**src/rtl/truth_table_sweeper.sv**
```systemverilog
// Drives all 16 input vectors of a 4-input function, samples its output after a settle
// interval, and checks the captured truth table against a golden word.
module truth_table_sweeper #(
    parameter int          SETTLE   = 2,
    parameter logic [15:0] EXPECTED = 16'hAC3C
) (
    input  logic        clk,
    input  logic        reset,
    input  logic        start,
    input  logic        s_in,
    output logic [3:0]  vec,
    output logic        busy,
    output logic        done,
    output logic [15:0] result,
    output logic        pass,
    output logic [4:0]  err_count,
    output logic [3:0]  first_err
);
    localparam int             CW       = $clog2(SETTLE + 1);
    localparam logic [CW-1:0]  CNT_LAST = CW'(SETTLE - 1);

    typedef enum logic [1:0] {IDLE, SWEEP, FIN} state_t;

    // start/stop handshake: start is a level sampled at each edge while IDLE or on the
    // edge that leaves FIN; busy is high while vectors are being driven; done pulses
    // for one cycle after the last sample.
    state_t         state, state_nxt;
    logic [CW-1:0]  cnt, cnt_nxt;
    logic [3:0]     vec_nxt, first_err_nxt;
    logic           busy_nxt, done_nxt, pass_nxt;
    logic [15:0]    result_nxt;
    logic [4:0]     err_count_nxt;

    always_ff @(posedge clk or posedge reset) begin
        if (reset) begin
            state     <= IDLE;
            cnt       <= '0;
            vec       <= '0;
            busy      <= 1'b0;
            done      <= 1'b0;
            result    <= '0;
            pass      <= 1'b0;
            err_count <= '0;
            first_err <= '0;
        end else begin
            state     <= state_nxt;
            cnt       <= cnt_nxt;
            vec       <= vec_nxt;
            busy      <= busy_nxt;
            done      <= done_nxt;
            result    <= result_nxt;
            pass      <= pass_nxt;
            err_count <= err_count_nxt;
            first_err <= first_err_nxt;
        end
    end

    always_comb begin
        state_nxt     = state;
        cnt_nxt       = cnt;
        vec_nxt       = vec;
        busy_nxt      = busy;
        done_nxt      = 1'b0;
        result_nxt    = result;
        pass_nxt      = pass;
        err_count_nxt = err_count;
        first_err_nxt = first_err;

        case (state)
            IDLE, FIN: begin
                busy_nxt  = 1'b0;
                state_nxt = IDLE;
                // The edge closing FIN also samples start, so a held start
                // restarts immediately after done.
                if (start) begin
                    state_nxt     = SWEEP;
                    cnt_nxt       = '0;
                    vec_nxt       = '0;
                    busy_nxt      = 1'b1;
                    result_nxt    = '0;
                    pass_nxt      = 1'b0;
                    err_count_nxt = '0;
                    first_err_nxt = '0;
                end
            end
            SWEEP: begin
                if (cnt == CNT_LAST) begin
                    cnt_nxt         = '0;
                    result_nxt[vec] = s_in;
                    if (s_in != EXPECTED[vec]) begin
                        err_count_nxt = err_count + 5'd1;
                        if (err_count == 5'd0) first_err_nxt = vec;
                    end
                    if (vec == 4'd15) begin
                        state_nxt = FIN;
                        busy_nxt  = 1'b0;
                        done_nxt  = 1'b1;
                        pass_nxt  = (err_count_nxt == 5'd0);
                    end else begin
                        vec_nxt = vec + 4'd1;
                    end
                end else begin
                    cnt_nxt = cnt + CW'(1);
                end
            end
            default: state_nxt = IDLE;
        endcase
    end
endmodule
```
**config.mk**
```make
export PLATFORM = asap7
export DESIGN_NAME = truth_table_sweeper
export DESIGN_NICKNAME = d
export VERILOG_FILES = /design/src/rtl/truth_table_sweeper.sv
export SDC_FILE = /design/constraint.sdc
export NUM_CORES = 1
export LEC_CHECK = 0
export BUFFER_PORTS_ARGS = -buffer_cell BUFx4_ASAP7_75t_R
export CORE_MARGIN = 1.2
export CORE_UTILIZATION = 45
export CORNER = WC
export CTS_CLUSTER_DIAMETER = 10
export CTS_CLUSTER_SIZE = 40
export DETAILED_ROUTE_END_ITERATION = 16
export PLACE_DENSITY = 0.64
export SYNTH_ARGS = -nofsm -noshare
export SYNTH_HDL_FRONTEND = slang
export SYNTH_SLANG_ARGS = --single-unit
export TNS_END_PERCENT = 10
```
**constraint.sdc**
```tcl
# times in ps, capacitances in fF
create_clock -name clk -period 690 [get_ports clk]
set_input_delay 138 -clock clk [delete_from_list [all_inputs] [get_ports clk]]
set_output_delay 138 -clock clk [all_outputs]
set_load 0.5 [all_outputs]
```
# After elaboration in Yosys (flattened, before gate mapping)
# Memories as Yosys holds them, arrays and structs flattened.
# Cells that the tools add are included.
[classes] add_sub_neg=3 n_mul=0 div=0 magnitude_cmp=2 eq_ne=11 shifts=0 muxes=39 bitwise_logic=0 reduce_logical=13
[op_table] operator="2-to-1 mux 16 bit" n=2
[op_table] operator="case mux 16 bit (2 select lines)" n=1
[op_table] operator="2-to-1 mux 5 bit" n=5
[op_table] operator="2-to-1 mux 4 bit" n=6
[op_table] operator="bitwise mux 16 bit" n=1
[op_table] operator="case mux 4 bit (2 select lines)" n=2
[op_table] operator="2-to-1 mux 1 bit" n=12
[op_table] operator="inequality test 2 bit, second input constant" n=6
[op_table] operator="logical NOT 5 bit" n=2
[op_table] operator="case mux 5 bit (2 select lines)" n=1
[op_table] operator="2-to-1 mux 2 bit" n=4
[op_table] operator="case mux 2 bit (2 select lines)" n=2
[op_table] operator="AND reduction 4 bit" n=2
[op_table] operator="AND reduction 3 bit" n=2
[op_table] operator="adder 5 x 1 -> 5 bit, second input constant" n=1
[op_table] operator="less-than comparator 4 x 5 -> 1 bit, second input constant" n=1
[op_table] operator="AND reduction 5 bit" n=1
[op_table] operator="adder 4 x 1 -> 4 bit, second input constant" n=1
[op_table] operator="demux 1 bit (select 4 bit)" n=1
[op_table] operator="== test 2 x 1 -> 1 bit, second input constant" n=2
[op_table] operator="== test 4 bit, second input constant" n=1
[op_table] operator=">= comparator 4 x 1 -> 1 bit, second input constant" n=1
[op_table] operator="case mux 1 bit (2 select lines)" n=2
[op_table] operator="AND reduction 2 bit" n=2
[op_table] operator="other kinds (7)" n=7
[totals] reg_bits=36 latch_bits=0 ramBits=0 rom_bits=16 in_bits=4 output_inout_bits=32 word_cells=78 memories=1
[mem_list] memory="(name not given)" depth=16 word_bits=1 rd=1 rd_clocked_by_memory_dff=0 write_ports=0 line_no="90" rtl="if (s_in != EXPECTED[vec]) begin"

# Logic depth before layout (Yosys ltp)
[depth] depth_word=10 mapped_depth=8 depth_no_buf=6

# Least setup slack after synthesis
# OpenSTA, ideal clock, no wires.
[synth_timing] path_type="register to register" startpoint="register vec[3]" endpoint="register first_err[0]" setup_time_ps=39.5 t_arrival_ps=445.6 t_required_ps=650.5 slack_ps=204.9 path_stages_with_launch=8 n_path_buf=1 synth_period_minus_slack_ps=485.1 cell_sequence="DFFASRHQNx1 NOR2x2 AND2x2 OR4x1 AND2x2 OR5x1 BUFx3 OAI22x1"
[synth_via] elab_chain_cells=5
[synth_lines] item="from (decl)" line_no="11" rtl="output logic [3:0] vec,"
[synth_lines] item="from (signal assigned)" line_no="48" rtl="vec <= vec_nxt;"
[synth_lines] item="memory read (16 x 1 bit)"
[synth_lines] item="2-to-1 mux 1 bit (implied by the code)" line_no="90"
[synth_lines] item="inequality test 1 bit" line_no="90"
[synth_lines] item="inequality test 2 bit (no source line)"
[synth_lines] item="AND reduction 5 bit (no source line)"
[synth_lines] item="to (signal assigned)" line_no="54" rtl="first_err <= first_err_nxt;"
[synth_lines] item="to (decl)" line_no="17" rtl="output logic [3:0] first_err"
# No other way between the ends. The select of a mux whose other input is x is not followed.
# A chain may end at the register's enable or synchronous reset.

# Worst setup path in the final report
[layout_timing] startpoint="register state[0]" endpoint="register first_err[0]"
[layout_via] elab_chain_cells=4 elab_cells_between_ends=11 cone_classes="eq/ne: 6; mux: 1; reduce/logical: 4"
[layout_lines] item="from (decl)" line_no="27" rtl="state_t state, state_nxt;"
[layout_lines] item="from (signal assigned)" line_no="46" rtl="state <= state_nxt;"
[layout_lines] item="== test 2 bit / logical NOT 2 bit (equally long branches)" line_no="69" rtl="case (state)"
[layout_lines] item="OR reduction 2 bit" line_no="69"
[layout_lines] item="inequality test 2 bit (no source line) / nonzero test 2 bit (equally long branches)"
[layout_lines] item="AND reduction 5 bit (no source line)"
# Parallel ways exist; a longest one is shown, timed or not.

==> flow_summary.ini <==
[detailed_routing]
drc_errors = 0
via_per_inst = 6.45
wl_um = 629
wl_m2_um = 248
m4_length_um = 58
vias = 2271
initialDrtViolationCount = 64
wl_per_cell_um = 1.79
wl_m3_um = 299
final_antenna_net_count = 0
drtPass1Iterations = 4

[global_routing]
grt_overflow = 0
grtUsagem2 = 0.163
grt_pass1_wl_mm = 1.02
grt_use_m4 = 0.0250
grtUsagem3 = 0.134
grt_max_degree = 37
grt_pass1_vias = 2071
grt-busiest-layer = M2
track_usage = 0.0702

[clock_network]
cts.sinks = 36
cts_setup_buffers = 0
cts_resized = 0
cts_buffers = 5
clock_path_buffers = 2
tritoncts = built
htreeDepth = 2
clkTransAtPathRegs_ps = 52
clock-root-buffer = BUFx2
insertion_delay_ps = 78
hold_buffers = 0

[critical_path]
path_class = register to register
crit_path_start_kind = register
critical_path_required_ps = 761
critPathMaxStageDelay_ps = 141
worstSetupStartpoint = state[0]
arrival_ps = 614
cp_slowest_cell = DFFASRHQNx1
path_cells = OR4x1 > NAND2x1 > BUFx2 > AND4x1 > OAI22x1
crit_fanout = 21
crit_path_end_kind = register
r2r_start = state[0]

[floorplan]
fp.dieH_um = 10.8
initial_utilization = 0.470
io_pins = 36
coreArea_sq_um = 66.9
die-area_sq_um = 116
die-width_um = 10.8
std_cell_rows = 30

[synthesis]
ys_warn_count = 1
synth_comb_area_leader = compound AO/OA/AOI/OAI gates
synthXorXnorAreaFrac = 0.0102
synth_compound_area_frac = 0.221
ys_ff_latch = 36
synth_cell_type_count = 30
yosys_most_used_dff = DFFASRHQNx1
async_flop_share = 1.00
syn_area_sq_um = 31.4
synthAdderAreaFrac = 0
syn_inst = 243
avgSynthCellArea_sq_um = 0.129
synth-simple-area-share = 0.206
synth.yosys.seq_area_share = 0.434

[timing]
hold_ws_ps = 98.3
tightest_slew_ps = 236
fin_worst_skew_ps = 7.67
grt_setup_unrepaired = false
finalCritPeriodShare = 0.787
slew_headroom = 0.263
drv_slew = 0
setup_tns_ps = 0
finalHoldViolCount = 0
fmax_mhz = 1840
timing.final.crit_period_ps = 543
setup_viol = 0

[finish]
diodes = 0
fillerInstances = 377
drive_gt1_frac = 0.267
syn2layout_area_growth_pct = 17.1
final_cell_mix = INVx1, DFFASRHQNx1, TIEHIx1, BUFx4, AO21x1
fin_nets = 296
seqCellArea_sq_um = 13.6
multiInputGateArea_sq_um = 13.7
final_common_cell = INVx1
layout.cells.non_filler = 352

[worst_hold_path]
holdCritStartpoint = result[7]
hold_class = register to register

[place]
dpl.hpwl_um = 453
gp_congestion = 0.555
io_buffers = 35
dpl.cell_count = 345

[power]
power.total_mw = 0.262
leakage_nw = 384
powerDensity_nw_per_um2 = 7130
peakVddDrop_mv = 1.70

[run_status]
outcome = finished clean

[run]
maxCapViolations = 0
-- synthesized netlist by cell type, types with 4 or more instances --
cell type | number | area share
NOR2x1 | 6 | 0.017
AND2x2 | 15 | 0.042
AO21x1 | 28 | 0.078
NAND2x1 | 24 | 0.067
OAI22x1 | 5 | 0.023
OA21x2 | 5 | 0.016
BUFx2 | 26 | 0.060
OA211x2 | 4 | 0.015
AO32x1 | 15 | 0.056
AND3x1 | 10 | 0.028
DFFASRHQNx1 | 36 | 0.43
INVx1 | 38 | 0.053
OR3x1 | 8 | 0.022
-- through the flow --
step	area, sq um	setup WS [ps]	util
6_report	36.8	147	0.550
2_1_floorplan	33.0	205	-
5_1_grt	36.8	130	0.550
4_1_cts	36.8	151	0.550
3_3_place_gp	36.2	165	0.540
3_5_place_dp	36.2	159	0.540
-- kinds of logic after synthesis --
family / count (synthesis)
AND/OR/NAND/NOR: 72
other: 1
XOR/XNOR: 2
flip-flops: 36
buffers and inverters: 69
AO/OA/AOI/OAI: 63
-- power breakdown --
part	switching (mW)	internal, mW	leakage (nW)	total [mW]
Combinational	0.0767	0.0770	301	0.154
Clock	0.0154	0.0116	9.90	0.0270
Sequential	0.0172	0.0640	73.5	0.0813
-- area by class of cell --
cell class	instances	area share
Multi-Input combinational cell	137	0.374
Sequential cell	36	0.371
Timing Repair Buffer	36	0.0990
Inverter	40	0.0487
Tap cell	60	0.0475
Tie cell	36	0.0428
Clock buffer	7	0.0174
-- sequential cells by signal, indices dropped and copies added (netlist names) --
signal,cells
first_err,4
busy,1
state,2
cnt,2
vec,4
done,1
result,16
pass,1
err_count,5
-- layer usage --
layer,vias up,share of wire
M6,0,0
M7,-,0
M4,26,0.092
M2,1228,0.39
M3,157,0.48
M1,860,-
M5,0,0.037
-- worst paths after layout --
path                       slack, ps  depth (start not counted)           end
max                              147                          5  first_err[0]
min                               98                          2     result[7]
max reg2reg                      147                          5  first_err[0]
min reg2reg                       98                          2     result[7]
max in group asynchronous        512                          2  err_count[4]
min in group asynchronous        124                          2          busy
-- critical path, delay by kind of cell, from the launching register on --
kind,cells,cell delay [ps]
AND/OR/NAND/NOR,3,259
flip-flops,1,141
buffers and inverters,1,95
AO/OA/AOI/OAI,1,30
No activity file was read; power rests on OpenSTA's default activity.
